### config.mk
export PLATFORM = ihp-sg13g2
export DESIGN_NAME = seq_pattern_gen
export DESIGN_NICKNAME = d
export VERILOG_FILES = /design/src/rtl/seq_pattern_gen.sv
export SDC_FILE = /design/constraint.sdc
export NUM_CORES = 1
export LEC_CHECK = 0
export ABC_AREA = 1
export CAP_MARGIN = 20
export CORE_AREA = 25 25 88 91
export DETAILED_ROUTE_END_ITERATION = 6
export DIE_AREA = 0 0 113 116
export DONT_BUFFER_PORTS = 1
export GPL_ROUTABILITY_DRIVEN = 0
export PLACE_DENSITY_LB_ADDON = 0.3
export RECOVER_POWER = 25
export SYNTH_ARGS = -nofsm -noshare
export SYNTH_HDL_FRONTEND = slang
export SYNTH_SLANG_ARGS = --single-unit
export TNS_END_PERCENT = 10
### constraint.sdc
create_clock -name clk -period 1 [get_ports clk]
set_clock_uncertainty 0.2 [all_clocks]
set_input_delay 0.2 -clock clk [delete_from_list [all_inputs] [get_ports clk]]
set_output_delay 0.2 -clock clk [all_outputs]
set_load 0.02 [all_outputs]
### src/rtl/seq_pattern_gen.sv
`default_nettype none
// ============================================================================
// Module   : seq_pattern_gen
// Brief    : Serial bit-pattern transmitter. On a start pulse it latches a
//            PAT_W-bit pattern and a repetition count, shifts the pattern out
//            MSB-first that many times on a single wire, then pulses done.
//            Optional macro SEQ_GEN_GAP_EN inserts one idle bit between
//            consecutive repetitions so a downstream detector resynchronises.
// Revision : 1.0 - initial release
// ============================================================================
module seq_pattern_gen #(
    parameter int              PAT_W   = 3,
    parameter logic [PAT_W-1:0] DEF_PAT = 3'b110
) (
    input  logic             clk,
    input  logic             rst,
    input  logic             start,
    input  logic [PAT_W-1:0] pattern,
    input  logic [3:0]       reps,
    output logic             ser_out,
    output logic             valid,
    output logic             busy,
    output logic             done
);

    localparam int              IDX_W     = $clog2(PAT_W);
    localparam logic [IDX_W-1:0] c_IDX_MSB = IDX_W'(PAT_W - 1);

`ifdef SEQ_GEN_GAP_EN
    typedef enum logic [1:0] {
        S_IDLE = 2'd0,
        S_SEND = 2'd1,
        S_GAP  = 2'd2,
        S_DONE = 2'd3
    } state_t;
`else
    typedef enum logic [1:0] {
        S_IDLE = 2'd0,
        S_SEND = 2'd1,
        S_DONE = 2'd3
    } state_t;
`endif

    // Control state and latched transaction
    state_t           r_state;
    logic [PAT_W-1:0] r_pat;
    logic [IDX_W-1:0] r_idx;
    logic [3:0]       r_reps;

    // Registered outputs
    logic             r_ser_out;
    logic             r_valid;
    logic             r_busy;
    logic             r_done;

    // Next-state values
    state_t           w_state_nxt;
    logic [PAT_W-1:0] w_pat_nxt;
    logic [IDX_W-1:0] w_idx_nxt;
    logic [3:0]       w_reps_nxt;
    logic             w_ser_nxt;
    logic             w_valid_nxt;
    logic             w_busy_nxt;
    logic             w_done_nxt;

    // State, datapath and output registers; rst overrides everything, including start
    always_ff @(posedge clk) begin
        if (rst) begin
            r_state   <= S_IDLE;
            r_pat     <= DEF_PAT;
            r_idx     <= '0;
            r_reps    <= '0;
            r_ser_out <= 1'b0;
            r_valid   <= 1'b0;
            r_busy    <= 1'b0;
            r_done    <= 1'b0;
        end else begin
            r_state   <= w_state_nxt;
            r_pat     <= w_pat_nxt;
            r_idx     <= w_idx_nxt;
            r_reps    <= w_reps_nxt;
            r_ser_out <= w_ser_nxt;
            r_valid   <= w_valid_nxt;
            r_busy    <= w_busy_nxt;
            r_done    <= w_done_nxt;
        end
    end

    // Next-state and output decode; outputs describe the current state and
    // appear one edge later, giving the one-cycle start-to-first-bit latency
    always_comb begin
        w_state_nxt = r_state;
        w_pat_nxt   = r_pat;
        w_idx_nxt   = r_idx;
        w_reps_nxt  = r_reps;
        w_ser_nxt   = 1'b0;
        w_valid_nxt = 1'b0;
        w_busy_nxt  = 1'b0;
        w_done_nxt  = 1'b0;

        case (r_state)
            S_IDLE: begin
                if (start) begin
                    w_pat_nxt  = pattern;
                    w_reps_nxt = reps;
                    w_idx_nxt  = c_IDX_MSB;
                    // A zero count still completes, just without any bits
                    w_state_nxt = (reps != 4'd0) ? S_SEND : S_DONE;
                end
            end

            S_SEND: begin
                w_ser_nxt   = r_pat[r_idx];
                w_valid_nxt = 1'b1;
                w_busy_nxt  = 1'b1;
                if (r_idx == '0) begin
                    // Counter is tested before decrementing, so it never wraps
                    w_reps_nxt = r_reps - 4'd1;
                    if (r_reps > 4'd1) begin
`ifdef SEQ_GEN_GAP_EN
                        w_state_nxt = S_GAP;
`else
                        w_idx_nxt   = c_IDX_MSB;
`endif
                    end else begin
                        w_state_nxt = S_DONE;
                    end
                end else begin
                    w_idx_nxt = r_idx - IDX_W'(1);
                end
            end

`ifdef SEQ_GEN_GAP_EN
            S_GAP: begin
                w_busy_nxt  = 1'b1;
                w_idx_nxt   = c_IDX_MSB;
                w_state_nxt = S_SEND;
            end
`endif

            S_DONE: begin
                w_done_nxt  = 1'b1;
                w_state_nxt = S_IDLE;
            end

            default: begin
                w_state_nxt = S_IDLE;
            end
        endcase
    end

    assign ser_out = r_ser_out;
    assign valid   = r_valid;
    assign busy    = r_busy;
    assign done    = r_done;

endmodule
`default_nettype wire

Yosys cells after proc, flatten, opt, wreduce, memory -nomap -nowiden. Index checks and enable logic that the tools add are counted.

Equal/unequal tests: 6. Add/sub/neg operators: 2. Bitwise gates (word level): 1. Reductions and logical operators: 9. $lt $le $gt $ge: 2. Shifts and indexed selects: 0. Mux-type cells: 16. Div/mod/pow operators: 0. $mul: 0.

Operators with widths (count): two-way mux 2 bit (7); AND reduction 3 bit (3); two-way mux 4 bit (2); case mux 2 bit (2 select lines) (2); case mux 4 bit (2 select lines) (1); inequality test 2 bit, second input constant (3); greater-than comparator 4 x 1 -> 1 bit, second input constant (1); logical NOT 2 bit (2); nonzero test 4 bit (1); subtractor 4 x 1 -> 4 bit, second input constant (1); < comparator 2 x 3 -> 1 bit, second input constant (1); two-way mux 1 bit (3); inequality test 3 bit, second input constant (1); binary-select mux 1 bit (select 2 bit) (1); == test 2 x 1 -> 1 bit, second input constant (1); == test 2 bit, second input constant (1); AND reduction 2 bit (1); nonzero test 2 bit (1); OR reduction 2 bit (1); subtractor 2 x 1 -> 2 bit, second input constant (1); inverter 1 bit (1).

Input bits: 10. Bits in writable memories: 0. Memories kept: 0. Bits in latches: 0. Output and inout port bits: 4. Word-level logic and storage cells: 43. Memory bits (read-only): 0. Flip-flop bits (word level): 14.

Depth between registers and ports, before layout. Gate-level depths: netlist of the first run.

Word-level depth: 4. Gate-level depth with buffers: 8. Gate-level depth less buffers: 8.

Worst setup path after synthesis of the first run. No wires, ideal clock.

Kind: register to register. From: register r_state[0]. To: register r_reps[3]. Setup time: 0.124 ns. Period minus slack after synthesis: 1.042 ns. Required time: 0.676 ns. Arrival: 0.718 ns. Setup slack: -0.042 ns. Buffers on the path: 0. Cell stages (with the launch flop): 9. Path through: dfrbpq_1 > inv_4 > nor2_1 > nand2_1 > nand2_2 > inv_4 > nor2_2 > nand2_2 > a21oi_2.

Word-level cells in the longest chain between the ends: 3. Elaborated cells on any way between the ends: 7. Classes of those cells: eq/ne: 3; mux: 1; reduce/logical: 3.

RTL lines: from (decl) (line 45) `state_t r_state;`; from (signal assigned) (line 78) `r_state <= w_state_nxt;`; == test 2 x 1 -> 1 bit / logical NOT 2 bit (equally long branches) (line 101) `case (r_state)`; inequality test 2 bit (no source line) / nonzero test 2 bit (equally long branches); AND reduction 3 bit (no source line); to (signal assigned) (line 81) `r_reps <= w_reps_nxt;`; to (decl) (line 48) `logic [3:0] r_reps;`.

Several ways; a longest one is shown, not always the timed one. A chain may end at the register's enable or synchronous reset.

Worst setup path in the final report of the first run.
From: register r_state[0]. To: register r_reps[2].

The elaborated chain is that of the path after synthesis.

==> flow_metrics.py, run 1 <==
metrics = {
    "outcome": {
        "status": "finished with violations",
        "violations": "hold timing, setup timing",
    },
    "synthesis": {
        "ys_warn_count": 1,
        "synth_cell_types": 20,
        "seq_area_frac_synth": 0.482,
        "synthCells": 99,
        "synth_comb_area_leader": "simple AND/OR/NAND/NOR gates",
        "synth_compound_area_frac": 0.148,
        "ys_ff_latch": 14,
        "synthXorXnorAreaFrac": 0.0102,
        "syn-cell-area_sq_mm": 0.00142,
        "yosys.area_share.simple": 0.274,
        "syn_area_per_cell_sq_um": 14.4,
        "synthMuxAreaShare": 0,
    },
    "timing": {
        "period_minus_slack_ps": 1030,
        "slew_headroom": 0.930,
        "fin_ws_ps": -28.6,
        "holdWs_ps": -147,
        "finalSetupViolations": 5,
        "hold_viol_final": 10,
        "clock.fmax_mhz": 972,
        "tightest_slew_ps": 176,
        "final-max-slew-violation-count": 0,
        "post-route-period-util": 1.03,
        "fanout_violations": 0,
        "rsz0062_at_grt": "yes",
        "fin_setup_tns_ps": -89.7,
    },
    "detailed_routing": {
        "wl_per_cell_microns": 18.2,
        "remaining_drc_errors": 0,
        "drt_iter0_drc": 52,
        "vias_per_cell": 5.52,
        "drtPass1Iterations": 4,
        "dr_total_vias": 712,
        "wirelength_mm": 2.35,
        "ant_nets": 0,
    },
    "finish": {
        "area_growth_pct": 21.7,
        "multi_input_area_sq_um": 639,
        "most-common-layout-cells": "14 x tiehi, 12 x nand2_1, 11 x a21oi_1",
        "final_common_cell": "tiehi",
        "regArea_sq_um": 693,
        "finalCoreUtilization": 0.432,
        "diodes": 0,
        "final_layout_size_suffix_gt1_frac": 0.202,
        "final_nets": 140,
        "fillers": 263,
        "final_area_sq_mm": 0.00173,
    },
    "power_and_ir_drop": {
        "max-vdd-ir-drop_v": 0.00294,
        "p_total_w": 0.00130,
        "power_leakage_nw": 149,
        "power_density_mw_per_mm2": 751,
    },
    "critical_path": {
        "start_kind": "flip-flop",
        "required_ps": 870,
        "critPathSlowestCell": "dfrbpq_2",
        "cp_max_fo": 5,
        "r2r-end": "r_reps[2]",
        "crit_type": "flip-flop to flip-flop",
        "reg2reg_from": "r_state[0]",
        "crit_start": "r_state[0]",
        "ff2ff_setup_slack_ps": -30,
        "worstSetupEndpoint": "r_reps[2]",
        "crit_buf_inv": 2,
        "cp_top_family": "simple AND/OR/NAND/NOR gates",
        "crit_arrival_ps": 900,
        "path_cells": "inv_4 -> nor2_2 -> nand2_1 -> nand2_2 -> inv_4 -> nor2_2 -> nand2_1 -> a21oi_2",
        "r2r_cells": 8,
        "end_kind": "flip-flop",
        "critical_path_depth": 8,
        "slowest_delay_ps": 240,
    },
    "cts": {
        "h-tree-depth": 1,
        "hold_buffers": 7,
        "clockBufferDepth": 2,
        "cts.reportedPaths.clkPinSlew_ps": 80,
        "clkLatencyLatePin_ps": 180,
        "cts_root_buf": "buf_2",
        "numCtsBuffers": 3,
        "cts_sinks": 14,
        "cts_tree": "done",
    },
    "floorplanning": {
        "die_y_microns": 116,
        "io_pins": 14,
        "taps": 0,
        "dieArea_sq_mm": 0.0131,
        "core_sq_mm": 0.00401,
        "rows": 17,
        "start_util": 0.355,
        "fp.dieW_microns": 113,
    },
    "grt": {
        "grt_pass1_wl_mm": 3.88,
        "grt_usage": 0.0276,
        "overflow": 0,
        "antenna_found_initial": 0,
        "grt_max_degree": 10,
        "grt_pass1_vias": 661,
    },
    "placed_design": {
        "place.port_buffers": 0,
        "dpl.hpwl_mm": 1.79,
        "place_area_sq_mm": 0.00154,
    },
    "job": {
        "maxCapViolCount": 0,
    },
    "worst_hold_path": {
        "hold_class": "primary input to flip-flop",
    },
}
-- timing repair --
action	4_1_cts	5_1_grt
setup buffers	2	0
gates resized for setup	5	4
endpoints found under the setup margin	6	11
hold endpoints to repair	14	10
-- how the worst min path moves through the flow --
stage	start	to	slack, ps	depth (start not counted)
3_3_place_gp	rst	r_reps[2]	50	1
4_1_cts	rst	r_reps[2]	-150	1
5_1_grt	rst	r_reps[3]	-170	1
6_report	rst	r_reps[2]	-150	1
3_5_place_dp	rst	r_reps[2]	60	1
2_1_floorplan	r_pat[0]	r_pat[0]	70	2
-- synth_stat cells, drive strengths merged --
| cell | number | share of area |
|---|---|---|
| nor2b | 2 | 0.013 |
| a21oi | 14 | 0.097 |
| nor3 | 2 | 0.013 |
| buf | 3 | 0.027 |
| nand2b | 1 | 0.0064 |
| inv | 12 | 0.054 |
| dfrbpq | 14 | 0.48 |
| nand2 | 17 | 0.097 |
| tiehi | 1 | 0.0051 |
| nor4 | 1 | 0.0077 |
| nor2 | 14 | 0.079 |
| nand4 | 1 | 0.0077 |
| o21ai | 8 | 0.051 |
| nand3 | 8 | 0.051 |
| xnor2 | 1 | 0.010 |
-- power by group --
part / internal (W) / switching (W) / total [W]
clock network: 0.0000718 / 0.000118 / 0.000190
registers: 0.000822 / 0.0000389 / 0.000861
logic: 0.000107 / 0.000142 / 0.000250
-- worst register-to-register path, stage by stage (launching register included) --
cell and delay (ps):
dfrbpq_2 240, inv_4 30, nor2_2 80, nand2_1 80
nand2_2 90, inv_4 50, nor2_2 40, nand2_1 60
a21oi_2 60
-- state kept, by name, summed over array words and instances, names as in the netlist --
| name | cells |
|---|---|
| busy | 1 |
| done | 1 |
| r_idx | 2 |
| r_pat | 3 |
| r_reps | 4 |
| r_state | 2 |
| ser_out | 1 |
-- per-layer routing --
layer	vias up	routed length, microns	GRT usage
Metal1	377	-	-
Metal3	19	812	0.0330
Metal2	314	1440	0.0823
Metal5	-	2	0
Metal4	2	94	0
-- cells by family (layout without fill, tap and decap cells) --
| logic type | Yosys count | count (layout) |
|---|---|---|
| xor gates and xnor gates | 1 | 1 |
| DFF | 14 | 14 |
| AOI/OAI and AO/OA | 22 | 22 |
| other | 1 | 14 |
| and+or+nand+nor | 46 | 46 |
| buffers and inverters | 15 | 32 |
-- area by class of cell --
| class | count | area share |
|---|---|---|
| clock buffers | 4 | 0.0199 |
| repair buffers | 16 | 0.108 |
| tie cells | 14 | 0.0587 |
| multi-input cells | 69 | 0.369 |
| flip-flops and latches | 14 | 0.400 |
| inverters | 12 | 0.0440 |
-- metrics by stage --
step           setup WS [ps]  instances
2_1_floorplan           2.06        112
3_3_place_gp           -5.77        116
3_5_place_dp           -34.1        116
4_1_cts                -25.7        129
5_1_grt                -89.7        129
6_report               -28.6        129
(Power assumes the default switching activity.)
==> inputs of run 2 (changes only) <==
CELL_PAD_IN_SITES_DETAIL_PLACEMENT = 1   (was default)
CELL_PAD_IN_SITES_GLOBAL_PLACEMENT = 1   (was default)
==> flow_metrics.py, run 2 (synthesized netlist as in run 1, its figures left out) <==
metrics = {
    "outcome": {
        "status": "finished with violations",
        "violations": "hold timing, setup timing",
    },
    "finish": {
        "final_layout_size_suffix_gt1_frac": 0.189,
        "largestRegisters": "r_reps (4), r_pat (3)",
        "diodes": 0,
        "final_area_sq_mm": 0.00175,
        "finalNonFillerCells": 132,
        "finalCoreUtilization": 0.435,
        "top_register": "r_reps",
        "final_common_cell": "tiehi",
        "most-common-layout-cells": "14 x tiehi, 12 x nand2_1, 12 x a21oi_1",
        "area_growth_pct": 22.7,
        "largest_reg_flops": 4,
        "final_nets": 143,
    },
    "power_and_ir_drop": {
        "p_seq_frac": 0.656,
        "power_density_mw_per_mm2": 749,
        "power.switching_w": 0.000301,
        "comb_power_share": 0.202,
        "p_total_w": 0.00131,
        "p_sw_frac": 0.230,
        "p_int_w": 0.00101,
        "max-vdd-ir-drop_v": 0.00313,
        "clockPowerShare": 0.142,
        "power_leakage_nw": 135,
    },
    "detailed_routing": {
        "wl_per_cell_microns": 20.9,
        "vias_per_cell": 5.30,
        "dr_total_vias": 700,
        "drtPass1Iterations": 4,
        "drt_iter0_drc": 37,
        "ant_nets": 0,
        "remaining_drc_errors": 0,
        "wirelength_mm": 2.75,
    },
    "timing": {
        "rsz0062_at_grt": "yes",
        "finalSetupViolations": 2,
        "hold_viol_final": 10,
        "fanout_violations": 0,
        "fin_ws_ps": -23.9,
        "tightest_slew_ps": 176,
        "period_minus_slack_ps": 1020,
        "holdWs_ps": -140,
        "clock.fmax_mhz": 977,
        "final-max-slew-violation-count": 0,
        "slew_headroom": 0.930,
        "post-route-period-util": 1.02,
    },
    "critical_path": {
        "cp_max_fo": 5,
        "crit_type": "flip-flop to flip-flop",
        "crit_arrival_ps": 890,
        "required_ps": 870,
        "r2r_cells": 8,
        "end_kind": "flip-flop",
        "start_kind": "flip-flop",
    },
    "floorplanning": {
        "core_sq_mm": 0.00401,
        "taps": 0,
        "rows": 17,
        "dieArea_sq_mm": 0.0131,
        "io_pins": 14,
        "start_util": 0.355,
        "die_y_microns": 116,
        "fp.dieW_microns": 113,
    },
    "placed_design": {
        "place_inst": 118,
        "place_area_sq_mm": 0.00155,
        "dpl.hpwl_mm": 2.10,
        "place.port_buffers": 0,
    },
    "worst_hold_path": {
        "hold_class": "primary input to flip-flop",
        "hold_depth": 1,
    },
    "grt": {
        "grt_pass1_vias": 786,
        "overflow": 0,
        "grt_max_degree": 10,
        "antenna_found_initial": 0,
        "grt_pass1_wl_mm": 4.60,
        "grt_usage": 0.0315,
    },
    "cts": {
        "cts_sinks": 14,
        "h-tree-depth": 1,
        "cts.reportedPaths.clkPinSlew_ps": 80,
        "numCtsBuffers": 3,
        "clockBufferDepth": 2,
        "clkLatencyLatePin_ps": 180,
        "cts_root_buf": "buf_2",
        "cts_tree": "done",
    },
    "job": {
        "maxCapViolCount": 0,
    },
}
-- run 2: cell types whose count changed in the layout (fill, tap and decap cells not counted), sizes merged --
cell  change
buf       +3
-- run 2: path summary, 6_finish.rpt --
kind	endpoint	from	slack, ps
setup / recovery	r_reps[2]	r_state[0]	-20
hold / removal	r_reps[3]	rst	-140
setup reg to reg	r_reps[2]	r_state[0]	-20
hold reg to reg	r_pat[0]	r_pat[0]	110
-- run 2: repair_timing --
item                                    4_1_cts  5_1_grt
hold buffers                                  6        1
setup buffers                                 3        0
endpoints found under the setup margin        5       11
pin swaps                                     2        1
hold endpoints to repair                     12       11
gates resized for setup                       3        4
-- run 2: power groups by stage --
stage	combinational (W)	clock, W	sequential, W
after floorplan	0.000182	0	0.000865
after global placement	0.000222	0	0.000870
after detailed placement	0.000228	0	0.000872
after CTS	0.000254	0.000195	0.000855
after global routing	0.000299	0.000213	0.000860
final	0.000264	0.000186	0.000857
-- run 2: final cells by class --
type | instances | area [sq um]
Tie cell | 14 | 102
Multi-Input combinational cell | 69 | 626
Sequential cell | 14 | 691
Fill cell | 301 | 2260
Clock buffer | 4 | 34.5
Timing Repair Buffer | 19 | 214
Inverter | 12 | 78.0
-- run 2: worst max-delay path, cell delays in order (launching register included) --
cell      delay [ps]
dfrbpq_2         240
inv_4             30
nor2_2            60
nand2_1           70
nand2_2           90
inv_4             50
nor2_2            50
nand2_1           60
a21oi_2           60
-- run 2: through the flow --
| step | setup TNS, ps | hold WS [ps] | setup slack (ps) |
|---|---|---|---|
| floorplan | 0 | 68.9 | 2.06 |
| global placement | -1.06 | 56.1 | -1.06 |
| detailed placement | -34.5 | 56.5 | -16.2 |
| CTS | -28.4 | -147 | -14.9 |
| global route | -501 | -157 | -97.5 |
| finish | -31.8 | -140 | -23.9 |
-- run 2: routing by layer --
metal   part of all wire  track usage  routed length [microns]
Metal2              0.59       0.0844                     1620
Metal3              0.41       0.0454                     1130
Metal4            0.0040            0                       11
Metal5                 0            0                        0
==> inputs of run 3 (changes only) <==
==> constraint.sdc (replaced) <==
create_clock -name clk -period 1 [get_ports clk]
set_clock_uncertainty 0.2 [all_clocks]
set_input_delay 0.05 -clock clk [delete_from_list [all_inputs] [get_ports clk]]
set_output_delay 0.05 -clock clk [all_outputs]
set_load 0.02 [all_outputs]
==> flow_metrics.py, run 3 (synthesized netlist as in run 1, its figures left out) <==
metrics = {
    "detailed_routing": {
        "remaining_drc_errors": 0,
        "vias_per_cell": 5.25,
        "dr_total_vias": 703,
        "wirelength_mm": 2.92,
        "drt_iter0_drc": 48,
        "ant_nets": 0,
        "drtPass1Iterations": 4,
        "wl_per_cell_microns": 21.8,
    },
    "timing": {
        "final-max-slew-violation-count": 0,
        "hold_viol_final": 9,
        "period_minus_slack_ps": 1050,
        "slew_headroom": 0.930,
        "finalSetupViolations": 4,
        "rsz0062_at_grt": "yes",
        "fin_ws_ps": -45.9,
        "fanout_violations": 0,
        "clock.fmax_mhz": 956,
        "post-route-period-util": 1.05,
        "holdWs_ps": -295,
        "tightest_slew_ps": 176,
        "fin_setup_tns_ps": -136,
    },
    "outcome": {
        "status": "finished with violations",
        "violations": "hold timing, setup timing",
    },
    "grt": {
        "grt_max_degree": 10,
        "grtUsagemetal4": 0,
        "overflow": 0,
        "busiest_layer": "Metal2",
        "grt_pass1_wl_mm": 4.67,
        "grt_use_metal2": 0.0893,
        "grt_pass1_vias": 780,
        "grt_usage": 0.0320,
        "antenna_found_initial": 0,
        "use_metal3": 0.0434,
    },
    "critical_path": {
        "required_ps": 860,
        "end_kind": "flip-flop",
        "critPathSlowestCell": "dfrbpq_2",
        "start_kind": "flip-flop",
        "cp_top_family": "simple AND/OR/NAND/NOR gates",
        "slowest_delay_ps": 230,
        "path_cells": "nor2_2 -> nand2_2 -> buf_1 -> nand3_1 -> nand2_1 -> a21oi_1",
        "cp_max_fo": 4,
        "crit_buf_inv": 1,
        "crit_type": "flip-flop to flip-flop",
        "crit_arrival_ps": 900,
    },
    "finish": {
        "diodes": 0,
        "fillers": 302,
        "largestRegisters": "r_reps (4), r_pat (3)",
        "area_growth_pct": 26.3,
        "final_area_sq_mm": 0.00180,
        "most-common-layout-cells": "14 x tiehi, 12 x nand2_1, 12 x dfrbpq_1",
        "final_layout_size_suffix_gt1_frac": 0.187,
        "largest_reg_flops": 4,
        "final_common_cell": "tiehi",
        "final_nets": 145,
        "top_register": "r_reps",
    },
    "power_and_ir_drop": {
        "power_leakage_nw": 133,
        "power_density_mw_per_mm2": 741,
        "max-vdd-ir-drop_v": 0.00405,
        "p_total_w": 0.00133,
    },
    "cts": {
        "cts_tree": "done",
        "numCtsBuffers": 3,
        "clkLatencyLatePin_ps": 180,
        "h-tree-depth": 1,
        "hold_buffers": 9,
        "cts_root_buf": "buf_2",
        "cts.reportedPaths.clkPinSlew_ps": 80,
        "cts_sinks": 14,
        "clockBufferDepth": 2,
    },
    "floorplanning": {
        "fp.dieW_microns": 113,
        "core_sq_mm": 0.00401,
        "die_y_microns": 116,
        "rows": 17,
        "taps": 0,
        "dieArea_sq_mm": 0.0131,
        "io_pins": 14,
        "start_util": 0.355,
    },
    "placed_design": {
        "place_area_sq_mm": 0.00155,
        "dpl.hpwl_mm": 2.10,
        "dp_worst_setup_slack_ps": -16.2,
        "place.port_buffers": 0,
    },
    "job": {
        "maxCapViolCount": 0,
    },
    "worst_hold_path": {
        "hold_class": "primary input to flip-flop",
    },
}
run 3: cell type report:
type	count	area, sq um	area share
repair buffers	21	261	0.145
clock buffers	4	34.5	0.0192
tie cells	14	102	0.0566
flip-flops and latches	14	689	0.384
inverters	12	78.0	0.0434
multi-input cells	69	631	0.352
run 3: metal layers:
| metal | part of all wire | vias to the layer above | wire (microns) |
|---|---|---|---|
| Metal5 | 0 | - | 0 |
| Metal2 | 0.61 | 311 | 1790 |
| Metal1 | - | 386 | - |
| Metal3 | 0.38 | 6 | 1110 |
| Metal4 | 0.0065 | 0 | 19 |
run 3: timing repair:
action | 4_1_cts | 5_1_grt
pin swaps | 2 | 0
hold endpoints to repair | 14 | 9
setup buffers | 3 | 0
gates resized for setup | 3 | 5
setup endpoints to repair | 5 | 11
gates cloned | 0 | 0
run 3: power by group:
group          internal (W)  total, W  switching [W]
sequential         0.000820  0.000855      0.0000356
combinational      0.000123  0.000288       0.000165
clock             0.0000716  0.000187       0.000115
total               0.00101   0.00133       0.000316
run 3: worst paths after layout:
| kind | start | endpoint | slack [ps] | cells after the start |
|---|---|---|---|---|
| hold / removal | rst | r_reps[3] | -290 | 1 |
| hold reg to reg | r_state[1] | r_state[0] | 100 | 1 |
| setup / recovery | r_state[0] | r_idx[1] | -50 | 6 |
| setup reg to reg | r_state[0] | r_idx[1] | -50 | 6 |
run 3: through the flow:
stage | utilization | std cells
6_report | 0.448 | 134
2_1_floorplan | - | 112
4_1_cts | 0.440 | 134
5_1_grt | 0.448 | 134
3_5_place_dp | 0.388 | 118
3_3_place_gp | 0.388 | 118
